--- src/rtl/jk_mod_counter_pkg.sv ---
// Shared JK cell types and helpers: the JK operation encoding, the next-state
// function of one cell, and the excitation that moves a cell from q to n.
package jk_pkg;

    // Encoded as {j, k}.
    typedef enum logic [1:0] {
        JK_HOLD   = 2'b00,
        JK_RESET  = 2'b01,
        JK_SET    = 2'b10,
        JK_TOGGLE = 2'b11
    } jk_op_t;

    function automatic logic jk_next(input logic q, input jk_op_t op);
        logic n;
        case (op)
            JK_HOLD:   n = q;
            JK_RESET:  n = 1'b0;
            JK_SET:    n = 1'b1;
            JK_TOGGLE: n = ~q;
            default:   n = q;
        endcase
        return n;
    endfunction

    // J = ~q & n, K = q & ~n; never yields toggle.
    function automatic jk_op_t jk_excite(input logic q, input logic n);
        return jk_op_t'({~q & n, q & ~n});
    endfunction

endpackage

--- src/rtl/jk_mod_counter_cell.sv ---
// Single-bit behavioural JK register with synchronous active-high clear.
module jk_cell
    import jk_pkg::*;
(
    input  logic clk,
    input  logic cl,
    input  logic j,
    input  logic k,
    output logic q
);

    always_ff @(posedge clk) begin
        if (cl) begin
            q <= 1'b0;
        end else begin
            q <= jk_next(q, jk_op_t'({j, k}));
        end
    end

endmodule

--- src/rtl/jk_mod_counter.sv ---
// Modulo-MODULUS up/down counter built from a bank of JK cells.
// Defining JK_COUNTER_EXCITE_OUT_EN exposes the J/K excitation vectors as jx/kx.
module jk_mod_counter
    import jk_pkg::*;
#(
    parameter int WIDTH   = 4,
    parameter int MODULUS = 10
) (
    input  logic             clk,
    input  logic             cl,
    input  logic             en,
    input  logic             up,
    input  logic             ld,
    input  logic [WIDTH-1:0] din,
    output logic [WIDTH-1:0] q,
    output logic             tc,
`ifdef JK_COUNTER_EXCITE_OUT_EN
    output logic             wrap,
    output logic [WIDTH-1:0] jx,
    output logic [WIDTH-1:0] kx
`else
    output logic             wrap
`endif
);

    localparam logic [WIDTH-1:0] MAX = WIDTH'(MODULUS - 1);

    if (MODULUS < 2 || MODULUS > (1 << WIDTH)) begin : g_bad_modulus
        $error("jk_mod_counter: MODULUS must satisfy 2 <= MODULUS <= 2**WIDTH");
    end

    logic [WIDTH-1:0] nxt;
    logic [WIDTH-1:0] j;
    logic [WIDTH-1:0] k;
    logic             wrap_nxt;

    // Target count; holding leaves nxt == q so the excitation is all zero.
    always_comb begin
        nxt      = q;
        wrap_nxt = 1'b0;
        if (ld) begin
            nxt = (din > MAX) ? MAX : din;
        end else if (en) begin
            if (q > MAX) begin
                nxt = '0;
            end else if (up) begin
                if (q == MAX) begin
                    nxt      = '0;
                    wrap_nxt = 1'b1;
                end else begin
                    nxt = q + WIDTH'(1);
                end
            end else begin
                if (q == '0) begin
                    nxt      = MAX;
                    wrap_nxt = 1'b1;
                end else begin
                    nxt = q - WIDTH'(1);
                end
            end
        end
    end

    always_comb begin
        j = '0;
        k = '0;
        if (!cl) begin
            for (int i = 0; i < WIDTH; i++) begin
                {j[i], k[i]} = jk_excite(q[i], nxt[i]);
            end
        end
    end

    for (genvar i = 0; i < WIDTH; i++) begin : g_cell
        jk_cell u_cell (
            .clk (clk),
            .cl  (cl),
            .j   (j[i]),
            .k   (k[i]),
            .q   (q[i])
        );
    end

    always_ff @(posedge clk) begin
        if (cl) begin
            wrap <= 1'b0;
        end else begin
            wrap <= wrap_nxt;
        end
    end

    assign tc = en & (up ? (q == MAX) : (q == '0));

`ifdef JK_COUNTER_EXCITE_OUT_EN
    assign jx = j;
    assign kx = k;
`endif

endmodule

--- config.mk ---
export PLATFORM = asap7
export DESIGN_NAME = jk_mod_counter
export DESIGN_NICKNAME = d
export VERILOG_FILES = /design/src/rtl/jk_mod_counter_pkg.sv /design/src/rtl/jk_mod_counter_cell.sv /design/src/rtl/jk_mod_counter.sv
export SDC_FILE = /design/constraint.sdc
export NUM_CORES = 1
export LEC_CHECK = 0
export ABC_AREA = 1
export BUFFER_PORTS_ARGS = -buffer_cell BUFx2_ASAP7_75t_R
export CORE_MARGIN = 2.5
export CORE_UTILIZATION = 47
export CORNER = BC
export CTS_BUF_LIST = BUFx16f_ASAP7_75t_R
export CTS_CLUSTER_SIZE = 10
export DETAILED_ROUTE_END_ITERATION = 8
export PLACE_DENSITY = 0.73
export SLEW_MARGIN = 5
export SYNTH_ARGS = -nofsm -noshare
export SYNTH_HDL_FRONTEND = slang
export SYNTH_SLANG_ARGS = --single-unit
--- constraint.sdc ---
# times in ps, capacitances in fF
create_clock -name clk -period 190 [get_ports clk]
set_input_delay 19 -clock clk [delete_from_list [all_inputs] [get_ports clk]]
set_output_delay 19 -clock clk [all_outputs]
set_load 1 [all_outputs]
* Yosys cells after proc, flatten, opt, wreduce, memory -nomap -nowiden
Cells that the tools add are included.
Storage, ports and cells: bits in registers 5, bits of input ports 9, output and inout bits 6
Cells by class: add/subtract/negate cells 2, $lt $le $gt $ge 2, equal/unequal tests 13, muxes and demuxes 17, bitwise logic cells 18, reduce and logical (&&, ||, !) cells 6
Operators by type and width (number):
- $mux 4 | 9
- $eq 2x2->1 const B | 8
- $pmux 1 s3 | 4
- $and 1x1->1 | 9
- $not 1->1 | 9
- $eq 2x1->1 const B | 4
- $gt 4x4->1 const B | 2
- $logic_not 2->1 | 4
- $add 4x1->4 const B | 1
- $eq 4x4->1 const B | 1
- $logic_not 4->1 | 1
- $mux 1 | 4
- $reduce_or 4->1 | 1
- $sub 4x1->4 const B | 1

* Longest topological paths before layout
Gate-level depths: netlist of run 1.
depth in word-level cells 11, mapped depth 8

* By module
A second synthesis of run 1 with hierarchy kept.
Second synthesis, totals: cell total of the unflattened synthesis 129, area total of the unflattened synthesis 14.216 um2
Modules (own cells, without submodules):
- jk_mod_counter | times used 1, cells an instance 101, area each 10.716 um2, seq. area each 0.292 um2
- jk_cell | times used 4, cells an instance 7, area each 0.875 um2, seq. area each 0.292 um2

* Worst setup path before layout of run 1
Ideal clock, no wire load.
path kind flip-flop to flip-flop, start point register g_cell[1].u_cell.q, end point register g_cell[3].u_cell.q, data arrival time 136.7 ps, data required time 174.7 ps, slack 38.0 ps, cell stages (with the launch flop) 8, buffers on the path 0, clock period less this slack 152.0 ps, cells stage by stage DFFHQNx1 > NAND2x2 > INVx4 > AOI21x1 > OAI21x1 > AOI21x1 > OAI21x1 > NAND2x2
On the way: word-level cells in the longest chain between the ends 11, elaborated cells on any way between the ends 21
RTL lines:
- start: declaration | line jk_mod_counter_cell.sv:9 | output logic q
- start signal: assignment | line jk_mod_counter_cell.sv:16 | q <= jk_next(q, jk_op_t'({j, k}));
- $sub 4x1->4 (tied with other cells) | line jk_mod_counter.sv:58 | nxt = q - WIDTH'(1);
- $mux 4, on equally long branches | line jk_mod_counter.sv:54, jk_mod_counter.sv:47
- $mux 4 | line jk_mod_counter.sv:46 | end else if (up) begin
- $mux 4 (*) | line jk_mod_counter.sv:44 | if (q > MAX) begin
- $mux 4 (*) | line jk_mod_counter.sv:43 | end else if (en) begin
- $mux 4 (*) | line jk_mod_counter.sv:41 | if (ld) begin
- $not 1->1 | line jk_mod_counter_pkg.sv:27 | return jk_op_t'({~q & n, q & ~n});
- $and 1x1->1 | line jk_mod_counter_pkg.sv:27
- $mux 4 | line jk_mod_counter.sv:67 | if (!cl) begin
- $eq 2x1->1 / $eq 2x2->1 (equally long branches) | line jk_mod_counter_pkg.sv:15 | case (op)
- $pmux 1 s3 | line jk_mod_counter_pkg.sv:15
- end signal: assignment | line jk_mod_counter_cell.sv:16
- end: declaration | line jk_mod_counter_cell.sv:9
Every way passes the cells marked *; elsewhere a longest branch is shown, timed or not. A chain may end at the register's enable or synchronous reset.

* Final worst setup path of run 1
start point register g_cell[0].u_cell.q, end point output tc
On the way: word-level cells in the longest chain between the ends 3, elaborated cells on any way between the ends 4
RTL lines:
- start: declaration | line jk_mod_counter_cell.sv:9
- start signal: assignment | line jk_mod_counter_cell.sv:16
- $eq 4x4->1 / $logic_not 4->1 (equally long branches) | line jk_mod_counter.sv:92 | assign tc = en & (up ? (q == MAX) : (q == '0));
- $mux 1 (*) | line jk_mod_counter.sv:92
- $and 1x1->1 (*) | line jk_mod_counter.sv:92
- end: declaration | line jk_mod_counter.sv:16 | output logic tc,
Marked as above.

==> key figures, run 1 <==
Yosys
  – Net Count, Synth: 80
  – Yosys warns: 1
  – Sequential share of the synthesized area: 18.8%
  – Share of the synthesized area in compound gates (AO/OA/AOI/OAI): 28.1%
  – Parity-gate share of the synthesized area counting xor and xnor cells: 2.06%
  – Number of library cell types mapped by synthesis: 21
  – Combinational family with the most area after synthesis: simple AND/OR/NAND/NOR gates
  – Adder-Cell Fraction of Synth Area: 0%
  – Post-synthesis simple-gate area fraction: 31.0%
  – Synthesized area divided by synthesized cell count: 0.109 µm²
  – Synthesized instance count: 71
  – Synthesis-stage register bit count: 5
  – Post-Synthesis Cell Area: 7.77 µm²

Pwr
  – Leakage: 6.21 nW
  – Power per cell area: 27,500 nW/µm²
  – Worst IR Drop VDD: 6.23 mV

Placed design
  – Count of input and output buffers: 14
  – Half-perimeter wire length after placement: 126 µm
  – Placer congestion estimate: 0.499

CTS
  – Deepest clock path buffer count: 2
  – TritonCTS clock tree: done
  – Maximum level of the CTS H-tree: 1
  – TritonCTS Buffers: 3
  – Num Clock Sinks: 5
  – Clock network latency to the later pin of the worst-skew pair: 27 ps
  – Clock root buffer: BUFx16f
  – Clock transition at the registers of the reported paths: 5 ps

Floorplanning
  – Chip width: 9.07 µm
  – Standard-cell rows: 14
  – Area of the core: 15.1 µm²
  – Vert. Die Dim: 9.07 µm
  – Initial cell density of the core: 51.4%
  – I/O pin total: 15
  – Die area: 82.2 µm²

Timing
  – Clk_skew: 0.647 ps
  – Final hold vios: 0
  – Transition time at the pin with the least slew margin: 44.4 ps
  – Worst slew slack as a fraction of its limit: 86.1%
  – Pins over their slew limit: 0
  – Crit path time final: 183 ps
  – # setup viols final: 0
  – Setup Total Neg Slack: 0 ps
  – Final period utilization: 96.2%
  – Maximum operating frequency: 5470 MHz
  – Worst-case hold slack: 13.7 ps
  – Unrepaired setup endpoints after global routing: false

Route
  – Detailed-routing wirelength on M2: 49 µm
  – Total wire length after detailed routing: 138 µm
  – Total M3 wirelength after detailed routing: 56 µm
  – M4 wire len: 23 µm
  – Number of search-and-repair iterations in the first detailed-routing pass: 2
  – DRC marker count from the first detailed-route iteration: 13
  – Drt via density: 4.90
  – Count of vias placed by the detailed router: 554
  – Uppermost signal routing layer after detailed routing: M5
  – Final routed wire length divided by cell count: 1.22 µm
  – Remaining number of nets flagged by the antenna check after routing: 0
  – Drc violations: 0

Global routing
  – First-pass GRT wire length: 231 µm
  – Vias in the first global route: 538
  – Pin count of the biggest net entering global routing: 8
  – Gr ovfl total: 0
  – Overall fraction of global-route tracks in use: 2.36%

Critical path
  – CP Class: reg2out
  – Reg-to-reg startpoint: g_cell[1].u_cell.q$_SDFFE_PP0N_
  – Maximum fanout count along the critical path: 6
  – Type of element launching the critical path: flop
  – Signal arrival time at the worst endpoint: 164 ps
  – Data required time of the critical path: 171 ps
  – Start point of the critical path: g_cell[0].u_cell.q$_SDFFE_PP0N_
  – Sort of element at the end of the critical path: output port

Min path
  – Tightest Hold Check Type: in2reg
  – Start point of the worst hold path: din[3]

Status
  – Outcome: completed

Job
  – Max_cap viols: 0

Finish
  – Proportion of layout cells with a drive suffix above 1: 38.8%
  – Filler cell count: 91
  – Count of inserted antenna diode cells: 0
  – Synth-to-layout area growth: 30.6%
  – Final #Nets: 95
  – Utilization after layout: 67.2%
  – FF/Latch Area: 1.49 µm²
  – Multi-input combinational cell area: 4.75 µm²
## repair_timing
| action | in CTS | in global routing |
|---|---|---|
| endpoints found under the hold margin | 0 | 0 |
| pin swaps | 0 | 0 |
| setup buffers | 0 | 2 |
| hold buffers | 0 | 0 |
| gates resized for setup | 1 | 1 |
| setup endpoints to repair | 1 | 1 |
## worst max-delay path, stage by stage (launching register included)
cell,delay [ps]
DFFHQNx2,54
INVx3,13
NOR3x1,19
INVx1,11
AOI21x1,9
AND2x2,17
BUFx2,13
## sequential cells by signal, summed over array words and instances (netlist names)
signal           cells
g_cell.u_cell.q      4
wrap                 1
## metal layers
metal | GRT usage, % | vias to the layer above
M4 | 2.45 | 10
M7 | 0 | -
M3 | 3.93 | 24
M2 | 3.97 | 274
M5 | 1.50 | 0
M1 | - | 246
M6 | 0 | 0
## cell usage in the layout (no fill, tap or decap), types with 3 or more instances in the layout
master / count
NAND2x1: 6
NOR2x1: 11
INVx1: 9
AOI21x1: 9
OAI21x1: 8
BUFx3: 4
BUFx2: 14
DFFHQNx1: 3
BUFx16f: 3
## layout make-up
| class | count | area share [%] |
|---|---|---|
| tap | 28 | 8.05 |
| sequential | 5 | 14.7 |
| multi-input combinational | 45 | 46.8 |
| clock inverter | 1 | 0.431 |
| inverter | 13 | 7.04 |
| clock buffer | 3 | 9.48 |
| timing repair buffer | 18 | 13.5 |
## synthesized netlist by cell type (all sizes together)
| cell type | number | area share, % |
|---|---|---|
| XOR2 | 1 | 2.1 |
| INV | 13 | 9.2 |
| AO32 | 1 | 1.5 |
| BUF | 8 | 11 |
| DFFHQN | 5 | 19 |
| NOR3 | 1 | 2.1 |
| AND2 | 1 | 1.1 |
| AO21 | 1 | 1.1 |
| OR2 | 1 | 1.1 |
| AND3 | 1 | 1.1 |
| OR4 | 2 | 2.6 |
| AOI21 | 9 | 14 |
| NAND2 | 8 | 11 |
| OAI21 | 8 | 12 |
| NOR2 | 11 | 12 |
## metrics by stage
stage | power [mW] | area, µm² | cells | setup slack, ps
3_5_place_dp | 0.104 | 8.94 | 107 | 28.6
3_3_place_gp | 0.104 | 8.94 | 107 | 30.5
6_report | 0.279 | 10.1 | 113 | 7.20
4_1_cts | 0.279 | 9.96 | 111 | 1.33
2_1_floorplan | 0.0983 | 7.77 | 71 | 38.0
5_1_grt | 0.287 | 10.1 | 113 | 1.13
## cells by family (layout without fill, tap and decap cells)
kind of cell | Yosys count | after routing
simple gates | 25 | 25
xor+xnor | 1 | 1
buf+inv | 21 | 35
compound gates | 19 | 19
flops | 5 | 5
## final timing paths
check,slack (ps),cells past startpoint,to
setup / recovery,7,6,tc
hold / removal,14,3,g_cell[3].u_cell.q$_SDFFE_PP0N_
setup reg to reg,37,7,g_cell[1].u_cell.q$_SDFFE_PP0N_
hold reg to reg,66,2,g_cell[0].u_cell.q$_SDFFE_PP0N_
## power breakdown
part	switching, mW	internal [mW]	total, mW
Clock	0.0298	0.144	0.174
Sequential	0.00500	0.0443	0.0493
Combinational	0.0325	0.0233	0.0558
Total	0.0673	0.212	0.279
(Power assumes the default switching activity.)
==> inputs of run 2 (changes only) <==
- PLACE_DENSITY: 0.73 -> 0.81
==> run 2 against run 1 <==
  * Clock skew hardly changed
  * Maximum frequency is 0.19% lower
  * Via count is 4.2% higher
  * Count of clock-buffer cells in the layout stayed put
  * Routed wire length is 12% higher
  * Critical endpoint unchanged
==> key figures, run 2 (synthesis gave the netlist of run 1 again) <==
Status
  – Outcome: completed

Finish
  – Highest-count cells in the layout ignoring fill and taps: BUFx2 (14), NOR2x1 (11), INVx1 (9), AOI21x1 (9), OAI21x1 (8)
  – Final #Nets: 95 (unchanged)
  – Synth-to-layout area growth: 30.6% (unchanged)
  – Max FFs per register: 4 (unchanged)
  – Proportion of layout cells with a drive suffix above 1: 38.8% (unchanged)
  – Post-Layout Cell Count: 113 (unchanged)
  – Count of inserted antenna diode cells: 0 (unchanged)
  – Most frequent standard cell in the layout excluding fill and tap cells: BUFx2
  – Multi-input combinational cell area: 4.75 µm² (unchanged)
  – FF/Latch Area: 1.49 µm² (unchanged)
  – Filler cell count: 94 (+3.3%)
  – Register with the most flip-flops: g_cell.u_cell.q
  – Largest registers ranked by flip-flop count: g_cell.u_cell.q: 4 flops, wrap: 1 flops

Timing
  – Worst slew slack as a fraction of its limit: 86.4% (+0.25 points)
  – Clk_skew: 0.600 ps (-0.0465 ps)
  – Unrepaired setup endpoints after global routing: false
  – Final hold vios: 0 (unchanged)
  – Setup Total Neg Slack: 0 ps (unchanged)
  – Pins over their slew limit: 0 (unchanged)
  – Least setup slack across all paths after layout: 6.84 ps (-0.354 ps)
  – Crit path time final: 183 ps (+0.354 ps)
  – Maximum operating frequency: 5460 MHz (-0.19%)
  – Transition time at the pin with the least slew margin: 43.6 ps (-0.786 ps)
  – Final period utilization: 96.4% (+0.19 points)
  – # setup viols final: 0 (unchanged)

Floorplanning
  – Vert. Die Dim: 9.07 µm (unchanged)
  – Area of the core: 15.1 µm² (unchanged)
  – Chip width: 9.07 µm (unchanged)
  – I/O pin total: 15 (unchanged)
  – Die area: 82.2 µm² (unchanged)
  – Standard-cell rows: 14 (unchanged)
  – Initial cell density of the core: 51.4% (unchanged)

Placed design
  – Placement-stage worst setup slack: 27.8 ps (-0.816 ps)
  – Half-perimeter wire length after placement: 132 µm (+4.9%)
  – Placed Cells incl. Taps: 107 (unchanged)
  – Placer congestion estimate: 0.501 (+0.40%)
  – Count of input and output buffers: 14 (unchanged)

Job
  – Max_cap viols: 0 (unchanged)

Critical path
  – Data required time of the critical path: 171 ps (about the same)
  – Maximum fanout count along the critical path: 6 (unchanged)
  – Reg-to-reg startpoint: g_cell[1].u_cell.q$_SDFFE_PP0N_
  – Sort of element at the end of the critical path: output port
  – CP Class: reg2out
  – Type of element launching the critical path: flop
  – Signal arrival time at the worst endpoint: 164 ps (about the same)
  – Reg-to-reg setup timing slack: 35 ps (-2 ps)
  – Start point of the critical path: g_cell[0].u_cell.q$_SDFFE_PP0N_

Pwr
  – Total net switching power: 0.0680 mW (+0.97%)
  – Clk network pwr share: 62.2% (-0.2 points)
  – Total power: 0.280 mW (+0.24%)
  – Internal power contribution: 0.212 mW (about the same)
  – Power per cell area: 27,600 nW/µm² (+0.24%)
  – Switching Fraction: 24.3% (+0.18 points)
  – Worst IR Drop VDD: 6.52 mV (+4.7%)
  – Leakage: 6.21 nW (unchanged)
  – Comb power frac: 20.2% (+0.2 points)
  – Part of the power in registers: 17.7% (about the same)

Min path
  – Tightest Hold Check Type: in2reg
  – Start point of the worst hold path: din[3]

CTS
  – TritonCTS Buffers: 3 (unchanged)
  – Clock root buffer: BUFx16f
  – Deepest clock path buffer count: 2 (unchanged)
  – Post-CTS Hold Buffers: 0 (unchanged)
  – TritonCTS clock tree: done
  – Num Clock Sinks: 5 (unchanged)
  – Clock network latency to the later pin of the worst-skew pair: 26 ps (about the same)
  – Maximum level of the CTS H-tree: 1 (unchanged)
  – Clock transition at the registers of the reported paths: 5 ps (about the same)

Route
  – Total M3 wirelength after detailed routing: 71 µm (+27%)
  – M4 wire len: 24 µm (+4.3%)
  – Count of vias placed by the detailed router: 577 (+4.2%)
  – Drt via density: 5.11 (+4.2%)
  – Remaining number of nets flagged by the antenna check after routing: 0 (unchanged)
  – Detailed-routing wirelength on M2: 51 µm (+4.1%)
  – Number of search-and-repair iterations in the first detailed-routing pass: 2 (unchanged)
  – Drc violations: 0 (unchanged)
  – Total wire length after detailed routing: 154 µm (+12%)
  – Final routed wire length divided by cell count: 1.36 µm (+12%)
  – DRC marker count from the first detailed-route iteration: 4 (-9)

Global routing
  – Gr ovfl total: 0 (unchanged)
  – Pin count of the biggest net entering global routing: 8 (unchanged)
  – Overall fraction of global-route tracks in use: 2.54% (+0.17 points)
  – Vias in the first global route: 594 (+10%)
  – First-pass GRT wire length: 258 µm (+12%)
==> run 2: timing repair <==
item,in CTS,in global routing
resized for setup,1,1
cloned,0,0
setup buffers,0,2
endpoints found under the setup margin,1,1
==> run 2: final timing paths <==
kind	end	cells past startpoint
worst min register to register	g_cell[0].u_cell.q$_SDFFE_PP0N_	2
worst max register to register	g_cell[1].u_cell.q$_SDFFE_PP0N_	7
worst min-delay path	g_cell[3].u_cell.q$_SDFFE_PP0N_	3
worst max-delay path	tc	6
==> run 2: critical path, cell delays in order, from the launching register on <==
cell and delay (ps):
DFFHQNx2 54, INVx3 13, NOR3x1 19, INVx1 11
AOI21x1 9, AND2x2 17, BUFx2 13
==> run 2: cell type report <==
class | instances | area share (%)
clock buffers | 3 | 9.48
clock inverters | 1 | 0.431
inverters | 13 | 7.04
multi-input cells | 45 | 46.8
flip-flops and latches | 5 | 14.7
well taps | 28 | 8.05
repair buffers | 18 | 13.5
==> run 2: routing by layer <==
metal	up-vias	GRT usage (%)	part of all wire [%]
M6	0	0	0
M3	31	4.66	46
M7	-	0	0
M1	246	-	-
M4	8	2.40	16
M2	292	4.18	33
M5	0	1.34	4.5
==> run 2: power by group through the flow <==
stage,combinational (mW),clock [mW],sequential [mW]
2_1_floorplan,0.0518,0,0.0465
3_3_place_gp,0.0538,0,0.0499
3_5_place_dp,0.0544,0,0.0500
4_1_cts,0.0548,0.175,0.0496
5_1_grt,0.0593,0.177,0.0497
6_report,0.0564,0.174,0.0495
==> run 2: stage by stage <==
step / hold slack (ps) / cell area [µm²] / util (%)
after floorplan: 24.3 / 7.77 / -
after global placement: 41.6 / 8.94 / 59.2
after detailed placement: 41.4 / 8.94 / 59.2
after CTS: 13.8 / 9.96 / 65.9
after global routing: 14.6 / 10.1 / 67.2
final: 14.0 / 10.1 / 67.2
==> inputs of run 3 (changes only) <==
- CORE_UTILIZATION: 47 -> 40
- PLACE_DENSITY: 0.81 -> 0.72
==> run 3 against run 2 <==
  * Clock skew rose by 0.077 ps
  * Core utilization fell by 8.8 points
  * Sequential power barely moved
  * Cell count increased by 1.8%
  * Via count decreased by 2.1%
  * Sequential share of layout area about the same
  * Worst hold slack worse by 0.37 ps
==> key figures, run 3 (synthesis gave the netlist of run 1 again) <==
Min path
  – Tightest Hold Check Type: in2reg

Timing
  – Final hold vios: 0 (unchanged)
  – Transition time at the pin with the least slew margin: 40.3 ps (-3.35 ps)
  – Final period utilization: 95.9% (-0.47 points)
  – Setup Total Neg Slack: 0 ps (unchanged)
  – Maximum operating frequency: 5490 MHz (+0.49%)
  – Crit path time final: 182 ps (-0.898 ps)
  – Unrepaired setup endpoints after global routing: false
  – Pins over their slew limit: 0 (unchanged)
  – # setup viols final: 0 (unchanged)
  – Clk_skew: 0.678 ps (+0.0772 ps)
  – Worst slew slack as a fraction of its limit: 87.4% (+1.0 points)

Global routing
  – Gr ovfl total: 0 (unchanged)
  – Pin count of the biggest net entering global routing: 8 (unchanged)
  – First-pass GRT wire length: 258 µm (unchanged)
  – Vias in the first global route: 595 (+0.17%)
  – Overall fraction of global-route tracks in use: 2.36% (-0.18 points)

Route
  – Drt via density: 4.91 (-3.8%)
  – Final routed wire length divided by cell count: 1.30 µm (-4.9%)
  – Drc violations: 0 (unchanged)
  – Total wire length after detailed routing: 149 µm (-3.2%)
  – Remaining number of nets flagged by the antenna check after routing: 0 (unchanged)
  – Count of vias placed by the detailed router: 565 (-2.1%)
  – M4 wire len: 22 µm (-8.3%)
  – Number of search-and-repair iterations in the first detailed-routing pass: 3 (+1)
  – Detailed-routing wirelength on M2: 63 µm (+24%)
  – DRC marker count from the first detailed-route iteration: 9 (+5)
  – Total M3 wirelength after detailed routing: 54 µm (-24%)

Placed design
  – Count of input and output buffers: 14 (unchanged)
  – Placer congestion estimate: 0.476 (-4.9%)
  – Half-perimeter wire length after placement: 130 µm (-1.4%)

CTS
  – Num Clock Sinks: 5 (unchanged)
  – TritonCTS Buffers: 3 (unchanged)
  – Clock network latency to the later pin of the worst-skew pair: 27 ps (about the same)
  – Clock transition at the registers of the reported paths: 5 ps (about the same)
  – Maximum level of the CTS H-tree: 1 (unchanged)
  – Deepest clock path buffer count: 2 (unchanged)
  – Clock root buffer: BUFx16f
  – TritonCTS clock tree: done
  – Post-CTS Hold Buffers: 0 (unchanged)

Floorplanning
  – Initial cell density of the core: 44.4% (-7.0 points)
  – Die area: 88.5 µm² (+7.7%)
  – I/O pin total: 15 (unchanged)
  – Vert. Die Dim: 9.41 µm (+3.8%)
  – Area of the core: 17.5 µm² (+16%)
  – Chip width: 9.41 µm (+3.8%)
  – Standard-cell rows: 15 (+1)

Finish
  – Synth-to-layout area growth: 31.5%
  – Count of inserted antenna diode cells: 0 (unchanged)
  – Most frequent standard cell in the layout excluding fill and tap cells: BUFx2
  – Utilization after layout: 58.4% (-8.8 points)
  – Max FFs per register: 4 (unchanged)
  – Register with the most flip-flops: g_cell.u_cell.q
  – Largest registers ranked by flip-flop count: g_cell.u_cell.q: 4 flops, wrap: 1 flops
  – Highest-count cells in the layout ignoring fill and taps: BUFx2 (14), NOR2x1 (11), INVx1 (9), AOI21x1 (9), OAI21x1 (8)
  – Proportion of layout cells with a drive suffix above 1: 40.0% (+1.2 points)
  – Final #Nets: 95 (unchanged)

Critical path
  – Sort of element at the end of the critical path: output port
  – Cell type of the slowest stage on the worst timing path: DFFHQNx2
  – Max incr delay on CP: 54 ps (about the same)
  – CP Class: reg2out
  – Maximum fanout count along the critical path: 6 (unchanged)
  – Data required time of the critical path: 171 ps (about the same)
  – Type of element launching the critical path: flop
  – Signal arrival time at the worst endpoint: 163 ps (about the same)
  – Cell breakdown of the critical path: INVx3 > NOR3x1 > INVx1 > AOI21x1 > AND2x2 > BUFx2

Job
  – Max_cap viols: 0 (unchanged)

Pwr
  – Leakage: 6.25 nW (+0.66%)
  – Power per cell area: 27,400 nW/µm² (-0.74%)
  – Worst IR Drop VDD: 6.16 mV (-5.5%)

Status
  – Outcome: completed
-- run 3: changes by cell type in the layout (fill, tap and decap cells not counted) --
| cell | delta |
|---|---|
| DFFHQNx2 | +1 |
| DFFHQNx1 | -1 |
-- run 3: final timing paths --
check | depth (start not counted) | endpoint | start | slack (ps)
setup / recovery | 6 | tc | g_cell[0].u_cell.q$_SDFFE_PP0N_ | 8
hold / removal | 2 | wrap$_SDFF_PP0_ | en | 14
setup reg to reg | 7 | g_cell[1].u_cell.q$_SDFFE_PP0N_ | g_cell[1].u_cell.q$_SDFFE_PP0N_ | 35
hold reg to reg | 2 | g_cell[0].u_cell.q$_SDFFE_PP0N_ | g_cell[0].u_cell.q$_SDFFE_PP0N_ | 66
-- run 3: area by class of cell --
type / count / area (µm²)
inverter: 13 / 0.714
multi-input combinational: 45 / 4.75
tap: 30 / 0.875
clock inverter: 1 / 0.0437
sequential: 5 / 1.50
timing repair buffer: 18 / 1.37
clock buffer: 3 / 0.962
fill: 100 / 7.28
-- run 3: repair_timing --
item | 4_1_cts | 5_1_grt
hold endpoints to repair | 0 | 0
resized for setup | 0 | 3
setup endpoints to repair | 0 | 1
setup buffers | 0 | 2
-- run 3: critical path, delay by kind of cell (launching register included) --
kind,cells,cell delay [ps]
DFF,1,54
buffers and inverters,3,37
and+or+nand+nor,2,36
AOI/OAI and AO/OA,1,9
-- run 3: metrics by stage --
stage	power, mW	instance area [µm²]	setup WS [ps]	cells	hold slack [ps]
CTS	0.279	10.0	0.0174	113	13.3
global placement	0.104	9.00	29.8	109	41.5
global route	0.288	10.2	0.0333	115	14.6
floorplan	0.0983	7.77	38.0	71	24.3
detailed placement	0.104	9.00	28.5	109	41.4
finish	0.280	10.2	7.74	115	13.6
-- run 3: report_power, final --
group	switching, mW	total, mW	internal [mW]
Combinational	0.0323	0.0556	0.0233
Clock	0.0300	0.174	0.144
Sequential	0.00541	0.0498	0.0444
Total	0.0677	0.280	0.212
-- run 3: routing by layer --
metal,vias to the layer above,part of all wire [%],global-route usage [%]
M7,-,0,0
M4,8,15,2.16
M2,276,42,4.80
M1,246,-,-
M6,0,0,0
M5,0,6.0,1.53
M3,35,36,3.36
